## src/rtl/multicycle_ctrl.sv

```systemverilog
`default_nettype none
// ============================================================================
// Module      : multicycle_ctrl
// Description : Multi-cycle fetch/decode/execute/memory/writeback sequencer
//               for an RV64I core sharing one datapath and one memory port.
// Revision    : 1.0 - initial release
// ============================================================================
module multicycle_ctrl #(
   parameter int NONE_STATE_W = 3
) (
   input  logic                    clk,
   input  logic                    rstn,
   input  logic [31:0]             inst,
   input  logic                    branch_taken,
   input  logic                    mem_ready,
   output logic                    mem_req,
   output logic                    mem_we,
   output logic                    mem_is_fetch,
   output logic                    ir_write,
   output logic                    pc_write,
   output logic [1:0]              pc_src,
   output logic [2:0]              immgen_op,
   output logic                    alu_src_a,
   output logic                    alu_src_b,
   output logic                    reg_write,
   output logic [1:0]              wb_sel,
   output logic                    csr_we,
   output logic                    illegal,
   output logic [NONE_STATE_W-1:0] state
);

   typedef enum logic [2:0] {
      S_IDLE   = 3'd0,
      S_FETCH  = 3'd1,
      S_DECODE = 3'd2,
      S_EXEC   = 3'd3,
      S_MEM    = 3'd4,
      S_WB     = 3'd5,
      S_TRAP   = 3'd6
   } state_t;

   typedef enum logic [3:0] {
      CL_OP     = 4'd0,
      CL_OPIMM  = 4'd1,
      CL_LOAD   = 4'd2,
      CL_STORE  = 4'd3,
      CL_BRANCH = 4'd4,
      CL_LUI    = 4'd5,
      CL_AUIPC  = 4'd6,
      CL_JAL    = 4'd7,
      CL_JALR   = 4'd8,
      CL_CSR    = 4'd9,
      CL_ILL    = 4'd10
   } cls_t;

   localparam logic [6:0] c_opc_load     = 7'b0000011;
   localparam logic [6:0] c_opc_op_imm   = 7'b0010011;
   localparam logic [6:0] c_opc_op_imm32 = 7'b0011011;
   localparam logic [6:0] c_opc_jalr     = 7'b1100111;
   localparam logic [6:0] c_opc_store    = 7'b0100011;
   localparam logic [6:0] c_opc_branch   = 7'b1100011;
   localparam logic [6:0] c_opc_lui      = 7'b0110111;
   localparam logic [6:0] c_opc_auipc    = 7'b0010111;
   localparam logic [6:0] c_opc_jal      = 7'b1101111;
   localparam logic [6:0] c_opc_system   = 7'b1110011;
   localparam logic [6:0] c_opc_op       = 7'b0110011;
   localparam logic [6:0] c_opc_op32     = 7'b0111011;

   state_t r_state;
   cls_t   r_cls;
   cls_t   w_dec_cls;
   cls_t   w_cls;
   state_t w_next;
   logic   w_unused_inst;

   function automatic logic [2:0] imm_of(input cls_t c);
      case (c)
         CL_OPIMM, CL_LOAD, CL_JALR: imm_of = 3'd1;
         CL_STORE:                   imm_of = 3'd2;
         CL_BRANCH:                  imm_of = 3'd3;
         CL_LUI, CL_AUIPC:           imm_of = 3'd4;
         CL_JAL:                     imm_of = 3'd5;
         CL_CSR:                     imm_of = 3'd6;
         default:                    imm_of = 3'd0;
      endcase
   endfunction

   function automatic logic [1:0] wb_of(input cls_t c);
      case (c)
         CL_LOAD:         wb_of = 2'd1;
         CL_JAL, CL_JALR: wb_of = 2'd2;
         CL_LUI:          wb_of = 2'd3;
         default:         wb_of = 2'd0;
      endcase
   endfunction

   always_comb begin
      w_dec_cls = CL_ILL;
      case (inst[6:0])
         c_opc_load:                    w_dec_cls = CL_LOAD;
         c_opc_op_imm, c_opc_op_imm32:  w_dec_cls = CL_OPIMM;
         c_opc_jalr:                    w_dec_cls = CL_JALR;
         c_opc_store:                   w_dec_cls = CL_STORE;
         c_opc_branch:                  w_dec_cls = CL_BRANCH;
         c_opc_lui:                     w_dec_cls = CL_LUI;
         c_opc_auipc:                   w_dec_cls = CL_AUIPC;
         c_opc_jal:                     w_dec_cls = CL_JAL;
         c_opc_system:                  w_dec_cls = (inst[14:12] != 3'd0) ? CL_CSR : CL_ILL;
         c_opc_op, c_opc_op32:          w_dec_cls = CL_OP;
         default:                       w_dec_cls = CL_ILL;
      endcase
   end

   // The class is only trusted from inst during DECODE; afterwards the latched copy is used.
   assign w_cls         = (r_state == S_DECODE) ? w_dec_cls : r_cls;
   assign w_unused_inst = ^{inst[31:15], inst[11:7]};

   always_comb begin
      w_next = r_state;
      case (r_state)
         S_IDLE:   w_next = S_FETCH;
         S_FETCH:  w_next = mem_ready ? S_DECODE : S_FETCH;
         S_DECODE: w_next = (w_dec_cls == CL_ILL) ? S_TRAP : S_EXEC;
         S_EXEC: begin
            if (w_cls == CL_LOAD || w_cls == CL_STORE) w_next = S_MEM;
            else if (w_cls == CL_BRANCH)               w_next = S_FETCH;
            else                                       w_next = S_WB;
         end
         S_MEM: begin
            if (mem_ready) w_next = (w_cls == CL_LOAD) ? S_WB : S_FETCH;
         end
         S_WB:     w_next = S_FETCH;
         S_TRAP:   w_next = S_TRAP;
         default:  w_next = S_IDLE;
      endcase
   end

   // Moore outputs are registered from the next state so they line up with r_state.
   always_ff @(posedge clk or negedge rstn) begin
      if (!rstn) begin
         r_state      <= S_IDLE;
         r_cls        <= CL_OP;
         mem_req      <= 1'b0;
         mem_we       <= 1'b0;
         mem_is_fetch <= 1'b0;
         alu_src_a    <= 1'b0;
         alu_src_b    <= 1'b0;
         reg_write    <= 1'b0;
         wb_sel       <= 2'd0;
         csr_we       <= 1'b0;
         illegal      <= 1'b0;
      end else begin
         r_state      <= w_next;
         if (r_state == S_DECODE) r_cls <= w_dec_cls;
         mem_req      <= (w_next == S_FETCH) || (w_next == S_MEM);
         mem_is_fetch <= (w_next == S_FETCH);
         mem_we       <= (w_next == S_MEM) && (w_cls == CL_STORE);
         alu_src_a    <= (w_next == S_EXEC) && (w_cls == CL_AUIPC);
         alu_src_b    <= (w_next == S_EXEC) &&
                         (w_cls inside {CL_OPIMM, CL_LOAD, CL_STORE, CL_JALR, CL_LUI, CL_AUIPC});
         reg_write    <= (w_next == S_WB);
         wb_sel       <= (w_next == S_WB) ? wb_of(w_cls) : 2'd0;
         csr_we       <= (w_next == S_WB) && (w_cls == CL_CSR);
         illegal      <= (w_next == S_TRAP);
      end
   end

   // Strobes qualified by the same-cycle handshake or branch compare.
   always_comb begin
      ir_write  = (r_state == S_FETCH) && mem_ready;
      pc_write  = 1'b0;
      pc_src    = 2'd0;
      immgen_op = 3'd0;
      if (r_state inside {S_DECODE, S_EXEC, S_MEM, S_WB}) immgen_op = imm_of(w_cls);
      case (r_state)
         S_EXEC: begin
            if (w_cls == CL_BRANCH) begin
               pc_write = 1'b1;
               pc_src   = {1'b0, branch_taken};
            end
         end
         S_MEM: begin
            pc_write = mem_ready && (w_cls == CL_STORE);
         end
         S_WB: begin
            pc_write = 1'b1;
            if (w_cls == CL_JAL)       pc_src = 2'd1;
            else if (w_cls == CL_JALR) pc_src = 2'd2;
         end
         default: ;
      endcase
   end

   assign state = NONE_STATE_W'(r_state);

endmodule
`default_nettype wire

```

## config.mk

```make
export PLATFORM = asap7
export DESIGN_NAME = multicycle_ctrl
export DESIGN_NICKNAME = d
export VERILOG_FILES = /design/src/rtl/multicycle_ctrl.sv
export SDC_FILE = /design/constraint.sdc
export NUM_CORES = 1
export LEC_CHECK = 0
export ABC_AREA = 1
export BUFFER_PORTS_ARGS = -buffer_cell BUFx2_ASAP7_75t_R
export CAP_MARGIN = 25
export CORE_MARGIN = 1
export CORE_UTILIZATION = 46
export CORNER = BC
export CTS_CLUSTER_SIZE = 24
export DETAILED_ROUTE_END_ITERATION = 12
export GPL_TIMING_DRIVEN = 1
export PLACE_DENSITY = 0.82
export SYNTH_ARGS = -nofsm -noshare
export SYNTH_HDL_FRONTEND = slang
export SYNTH_SLANG_ARGS = --single-unit
```

## constraint.sdc

```tcl
# times in ps, capacitances in fF
create_clock -name clk -period 725 [get_ports clk]
set_clock_uncertainty 20 [all_clocks]
set_input_delay 36.25 -clock clk [delete_from_list [all_inputs] [get_ports clk]]
set_output_delay 36.25 -clock clk [all_outputs]
set_load 1 [all_outputs]
```

# Yosys cells after proc, flatten, opt, wreduce, memory -nomap -nowiden
# Memories as Yosys holds them, arrays and structs flattened.
# Cells that the tools add are included.
# Widths: inputs -> output; s select.
# op_classes
n_eq_ne,33
n_mux,19
reduce_logical,16
# ops
op,n
$pmux 4 s10,1
$eq 7x6->1 const B,4
$eq 7x7->1 const B,4
$eq 7x5->1 const B,3
$eq 3x3->1 const B,6
$mux 3,6
$pmux 3 s6,1
$eq 4x3->1 const B,4
$eq 4x4->1 const B,3
$mux 2,5
$eq 3x2->1 const B,3
$eq 4x2->1 const B,2
$reduce_or 2->1,4
$eq 7x2->1 const B,1
$eq 3x1->1 const B,2
$logic_and 1x1->1,6
$pmux 2 s3,1
$reduce_bool 6->1,1
$eq 4x1->1 const B,1
$mux 4,1
$pmux 2 s2,1
$reduce_bool 4->1,1
$logic_not 3->1,1
$pmux 1 s3,1
other kinds (3),5
# totals
regBits,17
romBits,48
in_bits,36
output_inout_bits,20
elab_cells,80
mem_count,1
# memory_table
name,words,word_bits,read_ports,rd_clocked_by_memory_dff,wr,line_no,text
(name not given),16,3,1,0,0,77,case (c)

# Logic depth before layout (Yosys ltp)
# Gate-level depths: netlist of the first run.
# logic_depth
ltp_word,10
ltp_mapped,14
mapped_depth_nobuf,14

# Worst setup path before layout of the first run
# OpenSTA, ideal clock, no wires.
# synth_path
path_type,register to output
start,register r_state[1] (netlist: state[1])
end,output port immgen_op[0]
t_arrival_ps,215.2
required_ps,668.8
setup_slack_ps,453.5
stages_incl_launch_ff,12
n_path_buf,2
cell_sequence,DFFASRHQNx1 -> BUFx6f -> INVx4 -> AND3x4 -> BUFx12f -> INVx3 -> NOR2x1 -> AOI21x1 -> NAND2x1 -> INVx1 -> OR4x1 -> AOI21x1
# synth_via
elab_chain_cells,4
word_cells_on_any_way,8
cone_classes,eq/ne: 4; mux: 2; reduce/logical: 1; memory: 1
# synth_rtl
element,line_no,text
from (decl),69,state_t r_state;
from (signal assigned),153,r_state <= w_next;
$eq 3x2->1,"115, 174",
$mux 4,n/a,
$mem_v2 16x3,n/a,
$mux 3 *,174,"if (r_state inside {S_DECODE, S_EXEC, S_MEM, S_WB}) immgen_op = imm_of(w_cls);"
to (decl),22,"output logic [2:0] immgen_op,"
# Every way passes the cells marked *; elsewhere a longest branch is shown, timed or not.

# Worst setup path in the final report of the first run
# Ends and elaborated chain as after synthesis.

==> impl_metrics.xml, run 1 <==
<?xml version="1.0" encoding="UTF-8"?>
<metrics>
  <group name="clocking">
    <metric name="numClockSinks" unit="">17</metric>
    <metric name="ctsRootBufferMaster" unit="">BUFx2</metric>
    <metric name="cts_buffers" unit="">3</metric>
    <metric name="worst_skew_pair.late_latency" unit="ps">34</metric>
    <metric name="clkSlewWorstSetupHoldPaths" unit="ps">23</metric>
    <metric name="cts.repair.resized" unit="">0</metric>
    <metric name="cts.path.max_buffers" unit="">2</metric>
    <metric name="tritoncts" unit="">built</metric>
    <metric name="cts_hold_buffers" unit="">2</metric>
    <metric name="cts-htree-levels" unit="">1</metric>
    <metric name="cts_post_setup_buffers_inserted" unit="">0</metric>
  </group>
  <group name="placed_design">
    <metric name="detailedPlacementHpwl" unit="um">299</metric>
    <metric name="gp_congestion" unit="">0.490</metric>
    <metric name="placement.io_buffers" unit="">33</metric>
    <metric name="placed_cells_incl_taps" unit="">280</metric>
  </group>
  <group name="yosys">
    <metric name="mappedNetlistArea" unit="um2">22.4</metric>
    <metric name="synth_fa_ha_area_share" unit="%">0</metric>
    <metric name="synth-seq-area-share" unit="%">28.7</metric>
    <metric name="synth_top_cells_by_area" unit="">DFFASRHQNx1 29%, NOR2x1 12%, INVx1 6.4%</metric>
    <metric name="yosysTopAreaCellShare" unit="%">28.7</metric>
    <metric name="synthDominantAreaCellType" unit="">DFFASRHQNx1</metric>
    <metric name="synth.ff_latch_count" unit="">17</metric>
    <metric name="yosys_warnings" unit="">1</metric>
    <metric name="synthXorXnorAreaFrac" unit="%">0.715</metric>
    <metric name="synthDistinctLibCells" unit="">34</metric>
    <metric name="synthSimpleGateAreaFrac" unit="%">42.7</metric>
    <metric name="complex_gate_fraction_of_the_synthesized_area" unit="%">16.0</metric>
    <metric name="largest_family_of_logic_cells_by_synthesized_area" unit="">simple AND/OR/NAND/NOR gates</metric>
    <metric name="synthesis.instances" unit="">184</metric>
    <metric name="post_synth.cell_area_avg" unit="um2">0.122</metric>
  </group>
  <group name="outcome">
    <metric name="outcome" unit="">completed</metric>
  </group>
  <group name="pwr">
    <metric name="power.density" unit="mW/mm2">9130</metric>
    <metric name="power.static_leakage" unit="nW">14.0</metric>
    <metric name="power.switching_fraction" unit="%">50.9</metric>
    <metric name="seqPwrFrac" unit="%">22.0</metric>
    <metric name="power.clock.fraction" unit="%">10.8</metric>
    <metric name="share_comb_of_total_power" unit="%">67.2</metric>
    <metric name="ir_worst_vdd" unit="uV">2260</metric>
    <metric name="power.internal" unit="mW">0.122</metric>
    <metric name="net_sw_power" unit="mW">0.126</metric>
  </group>
  <group name="floorplan">
    <metric name="fp-row-count" unit="">25</metric>
    <metric name="start_util" unit="%">48.1</metric>
    <metric name="io_pins" unit="">56</metric>
    <metric name="core-area" unit="um2">46.7</metric>
    <metric name="die_area" unit="um2">80.7</metric>
    <metric name="die_x" unit="um">8.98</metric>
    <metric name="die_height" unit="um">8.98</metric>
  </group>
  <group name="timing">
    <metric name="max-slew-margin-rel" unit="%">81.4</metric>
    <metric name="final-setup-viol-count" unit="">0</metric>
    <metric name="tightest_slew" unit="ps">59.5</metric>
    <metric name="final_setup_tns" unit="ps">0</metric>
    <metric name="max_clock_freq" unit="MHz">2900</metric>
    <metric name="min_period_over_period" unit="%">47.6</metric>
    <metric name="finalWorstPathRequiredPeriod" unit="ps">345</metric>
    <metric name="finalHoldViolations" unit="">0</metric>
    <metric name="timing.final.max_slew_violations" unit="">0</metric>
    <metric name="rsz0062_at_grt" unit="">false</metric>
  </group>
  <group name="global_route">
    <metric name="grt_first_pass_wirelength" unit="um">599</metric>
    <metric name="vias_in_the_first_global_route" unit="">1496</metric>
    <metric name="grt_start_max_net_pins" unit="">18</metric>
    <metric name="grtUsageTotal" unit="%">5.87</metric>
    <metric name="grt_overflow" unit="">0</metric>
  </group>
  <group name="cells_and_area">
    <metric name="n_antenna_cell" unit="">0</metric>
    <metric name="final_layout_size_suffix_gt1_share" unit="%">32.6</metric>
    <metric name="mostFrequentLayoutCell" unit="">BUFx2</metric>
    <metric name="layout_common_cells" unit="">38 x BUFx2, 33 x INVx1, 31 x NOR2x1</metric>
    <metric name="fillerInstances" unit="">254</metric>
    <metric name="final_nets" unit="">273</metric>
    <metric name="final-seq-area" unit="um2">6.44</metric>
    <metric name="layout.cells.non_filler" unit="">286</metric>
    <metric name="syn_to_final_growth" unit="%">20.9</metric>
    <metric name="multi_input_comb_area" unit="um2">13.3</metric>
  </group>
  <group name="drt">
    <metric name="post_drt_via_cell_ratio" unit="">5.30</metric>
    <metric name="detail_route.wl_per_cell" unit="um">1.19</metric>
    <metric name="first_pass_iters" unit="">2</metric>
    <metric name="drc_errors" unit="">0</metric>
    <metric name="drt-initial-drc-count" unit="">21</metric>
    <metric name="wirelength" unit="um">341</metric>
    <metric name="vias" unit="">1517</metric>
    <metric name="route.antenna.remaining_nets" unit="">0</metric>
  </group>
  <group name="worst_setup_path">
    <metric name="critical_path_peak_fanout" unit="">10</metric>
    <metric name="worstSetupStartpointType" unit="">register</metric>
    <metric name="worst_setup_path_end_kind" unit="">output pin</metric>
    <metric name="timing.setup.critical_path_class" unit="">reg -&gt; out</metric>
    <metric name="critPathArrivalTime" unit="ps">289</metric>
    <metric name="worst-endpoint-required" unit="ps">669</metric>
  </group>
  <group name="hold_path">
    <metric name="hp-class" unit="">in -&gt; async</metric>
  </group>
  <group name="flow_run">
    <metric name="max_cap_violations" unit="">0</metric>
  </group>
</metrics>
power by group through the flow:
stage	registers (mW)	logic [mW]	clock network (mW)
2_1_floorplan	0.0510	0.149	0
3_3_place_gp	0.0553	0.166	0
3_5_place_dp	0.0554	0.167	0
4_1_cts	0.0544	0.168	0.0273
5_1_grt	0.0552	0.175	0.0282
6_report	0.0544	0.166	0.0268
synth_stat cells (all sizes together):
cell,count
AND3,8
DFFASRHQN,17
AOI211,1
INV,42
XNOR2,1
AO32,1
OAI21,6
NAND2,20
AO221,1
BUF,3
OAI22,3
OA21,2
OR2,1
AOI21,11
TIEHI,1
NOR3,5
AO21,3
NOR2,36
AO22,1
AND2,13
OR4,1
NAND3,6
AOI22,1
sequential cells by signal, indices dropped and copies added, names as in the netlist:
| name | cells |
|---|---|
| reg_write | 1 |
| mem_req | 1 |
| alu_src_a | 1 |
| wb_sel | 2 |
| illegal | 1 |
| csr_we | 1 |
| state | 3 |
| mem_is_fetch | 1 |
| r_cls | 4 |
| mem_we | 1 |
| alu_src_b | 1 |
metrics by stage:
stage	instance area [um2]	power, mW	setup slack (ps)	util, %	hold slack (ps)
floorplan	23.1	0.200	454	-	-0.653
global placement	26.5	0.221	419	56.8	22.6
detailed placement	26.5	0.223	417	56.8	22.8
CTS	27.1	0.249	380	58.1	7.52
global route	27.1	0.258	369	58.1	7.28
finish	27.1	0.248	380	58.1	8.23
kinds of logic (layout without fill, tap and decap cells):
kind of cell / count (synthesis) / count (layout)
AO/OA/AOI/OAI: 30 / 30
flip-flops: 17 / 17
XOR/XNOR: 1 / 1
buffers and inverters: 45 / 81
AND/OR/NAND/NOR: 90 / 90
other: 1 / 17
area by class of cell:
cell class                      count  share of cell area [%]
Timing Repair Buffer               35                    9.41
Multi-Input combinational cell    121                    49.2
Sequential cell                    17                    23.8
Tap cell                           50                    5.38
Inverter                           42                    7.85
Tie cell                           17                    2.74
Clock buffer                        4                    1.67
metal layers:
layer	vias to the layer above	wire, um	global-route usage, %
M5	0	18	2.91
M6	0	0	0
M3	61	167	11.5
M2	784	123	12.2
M7	-	0	0
M1	652	-	-
M4	20	32	2.05
worst paths after layout:
path | from | slack, ps | depth (start not counted) | endpoint
hold reg to reg | r_cls[2] | 36 | 3 | r_cls[2]
setup reg to reg | state[1] | 443 | 10 | mem_req
setup / recovery | state[1] | 380 | 10 | immgen_op[0]
hold / removal | rstn | 8 | 3 | state[1]
max in group asynchronous | rstn | 663 | 3 | wb_sel[1]
min in group clk | mem_ready | 22 | 6 | mem_req
worst max-delay path: stages (launching register included):
cell and delay [ps]:
DFFASRHQNx1 67, INVx4 13, AND3x4 30, INVx3 7, NOR2x1 9, AOI21x1 25
NAND2x1 29, INVx1 18, OR4x1 28, AOI21x1 10, BUFx2 15
Power figures use the tool's default switching activity.
==> run 2: changes to the inputs <==
--- a/config.mk
+++ b/config.mk
@@ -5,7 +5,7 @@
 export SDC_FILE = /design/constraint.sdc
 export NUM_CORES = 1
 export LEC_CHECK = 0
-export ABC_AREA = 1
+export ABC_AREA = 0
 export BUFFER_PORTS_ARGS = -buffer_cell BUFx2_ASAP7_75t_R
 export CAP_MARGIN = 25
 export CORE_MARGIN = 1
==> constraint.sdc (replaced) <==
# times in ps, capacitances in fF
create_clock -name clk -period 360 [get_ports clk]
set_clock_uncertainty 20 [all_clocks]
set_input_delay 18 -clock clk [delete_from_list [all_inputs] [get_ports clk]]
set_output_delay 18 -clock clk [all_outputs]
set_load 1 [all_outputs]
==> impl_metrics.xml, run 2 <==
<?xml version="1.0" encoding="UTF-8"?>
<metrics>
  <group name="yosys">
    <metric name="synthesis.instances" unit="">172</metric>
    <metric name="yosys_warnings" unit="">1</metric>
    <metric name="synthDominantAreaCellType" unit="">DFFASRHQNx1</metric>
    <metric name="post_synth.cell_area_avg" unit="um2">0.121</metric>
    <metric name="yosysMostFrequentCell" unit="">INVx1</metric>
    <metric name="synth.ff_latch_count" unit="">17</metric>
    <metric name="synth_top_flop_cell" unit="">DFFASRHQNx1</metric>
    <metric name="synth_top_cells_by_area" unit="">DFFASRHQNx1 31%, AND2x2 10%, INVx1 5.7%</metric>
    <metric name="top_cells_by_count_synth" unit="">27 x INVx1, 24 x AND2x2, 17 x DFFASRHQNx1, 11 x AND3x1, 9 x NAND2x1</metric>
    <metric name="asyncSetResetFlopFracSynth" unit="%">100</metric>
    <metric name="synthDistinctLibCells" unit="">40</metric>
    <metric name="yosysTopAreaCellShare" unit="%">30.9</metric>
    <metric name="synth-seq-area-share" unit="%">30.9</metric>
    <metric name="mappedNetlistArea" unit="um2">20.8</metric>
  </group>
  <group name="worst_setup_path">
    <metric name="worst_setup_path_end_kind" unit="">output pin</metric>
    <metric name="critical_path_peak_fanout" unit="">8</metric>
    <metric name="worstSetupStartpointType" unit="">register</metric>
    <metric name="worst-endpoint-required" unit="ps">322</metric>
    <metric name="timing.setup.critical_path_class" unit="">reg -&gt; out</metric>
    <metric name="critPathArrivalTime" unit="ps">309</metric>
  </group>
  <group name="cells_and_area">
    <metric name="largest_register_ff_count" unit="">4</metric>
    <metric name="final_design_area_no_fill" unit="um2">25.4</metric>
    <metric name="n_antenna_cell" unit="">0</metric>
    <metric name="final_nets" unit="">259</metric>
    <metric name="fillerInstances" unit="">252</metric>
    <metric name="final-seq-area" unit="um2">6.44</metric>
    <metric name="multi_input_comb_area" unit="um2">12.1</metric>
    <metric name="layout_common_cells" unit="">40 x BUFx2, 27 x INVx1, 24 x AND2x2</metric>
    <metric name="final_layout_size_suffix_gt1_share" unit="%">43.7</metric>
    <metric name="reg_with_most_ffs" unit="">r_cls</metric>
    <metric name="mostFrequentLayoutCell" unit="">BUFx2</metric>
    <metric name="syn_to_final_growth" unit="%">21.8</metric>
  </group>
  <group name="clocking">
    <metric name="cts_post_setup_buffers_inserted" unit="">0</metric>
    <metric name="cts.path.max_buffers" unit="">2</metric>
    <metric name="numClockSinks" unit="">17</metric>
    <metric name="cts_hold_buffers" unit="">4</metric>
    <metric name="tritoncts" unit="">built</metric>
    <metric name="cts-htree-levels" unit="">1</metric>
    <metric name="cts.repair.resized" unit="">0</metric>
    <metric name="worst_skew_pair.late_latency" unit="ps">33</metric>
    <metric name="clkSlewWorstSetupHoldPaths" unit="ps">22</metric>
    <metric name="cts_buffers" unit="">3</metric>
    <metric name="ctsRootBufferMaster" unit="">BUFx2</metric>
  </group>
  <group name="floorplan">
    <metric name="die_x" unit="um">8.73</metric>
    <metric name="core-area" unit="um2">43.4</metric>
    <metric name="io_pins" unit="">56</metric>
    <metric name="fp-row-count" unit="">24</metric>
    <metric name="die_area" unit="um2">76.2</metric>
    <metric name="die_height" unit="um">8.73</metric>
    <metric name="start_util" unit="%">48.1</metric>
  </group>
  <group name="drt">
    <metric name="first_pass_iters" unit="">2</metric>
    <metric name="post_drt_via_cell_ratio" unit="">6.19</metric>
    <metric name="wirelength" unit="um">388</metric>
    <metric name="route.antenna.remaining_nets" unit="">0</metric>
    <metric name="m4_wirelength" unit="um">35</metric>
    <metric name="m3_routed_length" unit="um">189</metric>
    <metric name="drc_errors" unit="">0</metric>
    <metric name="vias" unit="">1671</metric>
    <metric name="detail_route.wl_per_cell" unit="um">1.44</metric>
    <metric name="m2_routed_wirelength_after_detailed_routing" unit="um">144</metric>
    <metric name="drt-initial-drc-count" unit="">32</metric>
  </group>
  <group name="flow_run">
    <metric name="max_cap_violations" unit="">0</metric>
  </group>
  <group name="timing">
    <metric name="final-setup-viol-count" unit="">0</metric>
    <metric name="hold-worst-slack" unit="ps">3.31</metric>
    <metric name="rsz0062_at_grt" unit="">false</metric>
    <metric name="finalWorstPathRequiredPeriod" unit="ps">347</metric>
    <metric name="finalHoldViolations" unit="">0</metric>
    <metric name="tightest_slew" unit="ps">78.9</metric>
    <metric name="min_period_over_period" unit="%">96.3</metric>
    <metric name="max-slew-margin-rel" unit="%">75.3</metric>
    <metric name="max_clock_freq" unit="MHz">2880</metric>
    <metric name="final_setup_tns" unit="ps">0</metric>
    <metric name="final_critical_path_setup_slack" unit="ps">13.2</metric>
    <metric name="timing.final.max_slew_violations" unit="">0</metric>
  </group>
  <group name="outcome">
    <metric name="outcome" unit="">completed</metric>
  </group>
  <group name="pwr">
    <metric name="power.density" unit="mW/mm2">4840</metric>
    <metric name="ir_worst_vdd" unit="uV">1670</metric>
    <metric name="seqPwrFrac" unit="%">36.5</metric>
    <metric name="power.static_leakage" unit="nW">15.4</metric>
    <metric name="power.clock.fraction" unit="%">43.1</metric>
    <metric name="net_sw_power" unit="mW">0.0374</metric>
    <metric name="share_comb_of_total_power" unit="%">20.4</metric>
    <metric name="power.switching_fraction" unit="%">30.4</metric>
    <metric name="power.internal" unit="mW">0.0856</metric>
  </group>
  <group name="placed_design">
    <metric name="detailedPlace.worstSlack" unit="ps">53.8</metric>
    <metric name="detailedPlacementHpwl" unit="um">312</metric>
    <metric name="post_dp_cell_area" unit="um2">24.6</metric>
    <metric name="gp_congestion" unit="">0.483</metric>
    <metric name="placement.io_buffers" unit="">33</metric>
  </group>
  <group name="global_route">
    <metric name="global_route_hottest_layer" unit="">M2</metric>
    <metric name="grtUsageTotal" unit="%">6.42</metric>
    <metric name="grt_start_max_net_pins" unit="">18</metric>
    <metric name="grt.m3_usage" unit="%">13.3</metric>
    <metric name="global_route.usage.m2" unit="%">13.6</metric>
    <metric name="grt_first_pass_wirelength" unit="um">650</metric>
    <metric name="globalRoutem4Util" unit="%">1.98</metric>
    <metric name="vias_in_the_first_global_route" unit="">1550</metric>
    <metric name="grt_overflow" unit="">0</metric>
  </group>
  <group name="hold_path">
    <metric name="hp-class" unit="">in -&gt; async</metric>
  </group>
</metrics>
run 2: cell count changes after synthesis, sizes merged, moves of 4 or more:
cell | before | now
INV | 42 | 32
AOI21 | 11 | 3
NAND3 | 6 | 0
NOR2 | 36 | 5
NAND2 | 20 | 9
AO21 | 3 | 7
BUF | 3 | 7
AND3 | 8 | 12
OAI21 | 6 | 2
NOR3 | 5 | 0
AND2 | 13 | 24
OR3 | 0 | 5
AND4 | 0 | 9
run 2: stage by stage:
step | instances | utilization (%) | power (mW)
final | 270 | 58.5 | 0.123
after detailed placement | 262 | 56.8 | 0.0703
after global routing | 270 | 58.5 | 0.126
after floorplan | 188 | - | 0.0644
after CTS | 270 | 58.5 | 0.124
after global placement | 262 | 56.8 | 0.0702
run 2: final cells by class:
cell class | instances | share of cell area, %
clock buffers | 4 | 1.78
inverters | 32 | 6.26
multi-input cells | 115 | 47.5
flip-flops and latches | 17 | 25.4
well taps | 48 | 5.51
tie cells | 17 | 2.93
repair buffers | 37 | 10.6
run 2: worst paths after layout:
path                                endpoint  slack (ps)      start  depth (start not counted)
worst min register to register      r_cls[3]          37   r_cls[3]                          3
worst min-delay path               alu_src_b           3       rstn                          4
worst max-delay path            immgen_op[0]          13   state[0]                          9
worst max register to register        csr_we          52   state[0]                          8
max in group asynchronous             csr_we         304       rstn                          4
min in group clk                    state[1]           5  mem_ready                          5
run 2: power by group through the flow:
stage | clock [mW] | combinational (mW) | sequential [mW]
after floorplan | 0 | 0.0180 | 0.0464
after global placement | 0 | 0.0238 | 0.0464
after detailed placement | 0 | 0.0239 | 0.0464
after CTS | 0.0537 | 0.0249 | 0.0449
after global routing | 0.0553 | 0.0263 | 0.0449
final | 0.0530 | 0.0251 | 0.0449
run 2: layer usage:
| metal | up-vias | part of all wire (%) |
|---|---|---|
| M1 | 672 | - |
| M2 | 875 | 37 |
| M3 | 101 | 49 |
| M4 | 23 | 9.0 |
| M5 | 0 | 4.9 |
| M6 | 0 | 0 |
| M7 | - | 0 |
run 2: critical path, stage by stage, from the launching register on:
cell	delay, ps
DFFASRHQNx1	76
INVx8	11
OR3x1	40
AOI211x1	15
AO22x1	33
INVx2	18
XNOR2x2	25
XNOR2x2	24
AO21x1	15
BUFx2	14
run 2: cells by family after synthesis:
logic type               synth area share, %
AO/OA/AOI/OAI                           21.1
XOR/XNOR                                3.08
adder cells (fa/ha/maj)                0.629
buffers and inverters                   11.0
flip-flops                              30.9
other                                  0.210
AND/OR/NAND/NOR                         33.0
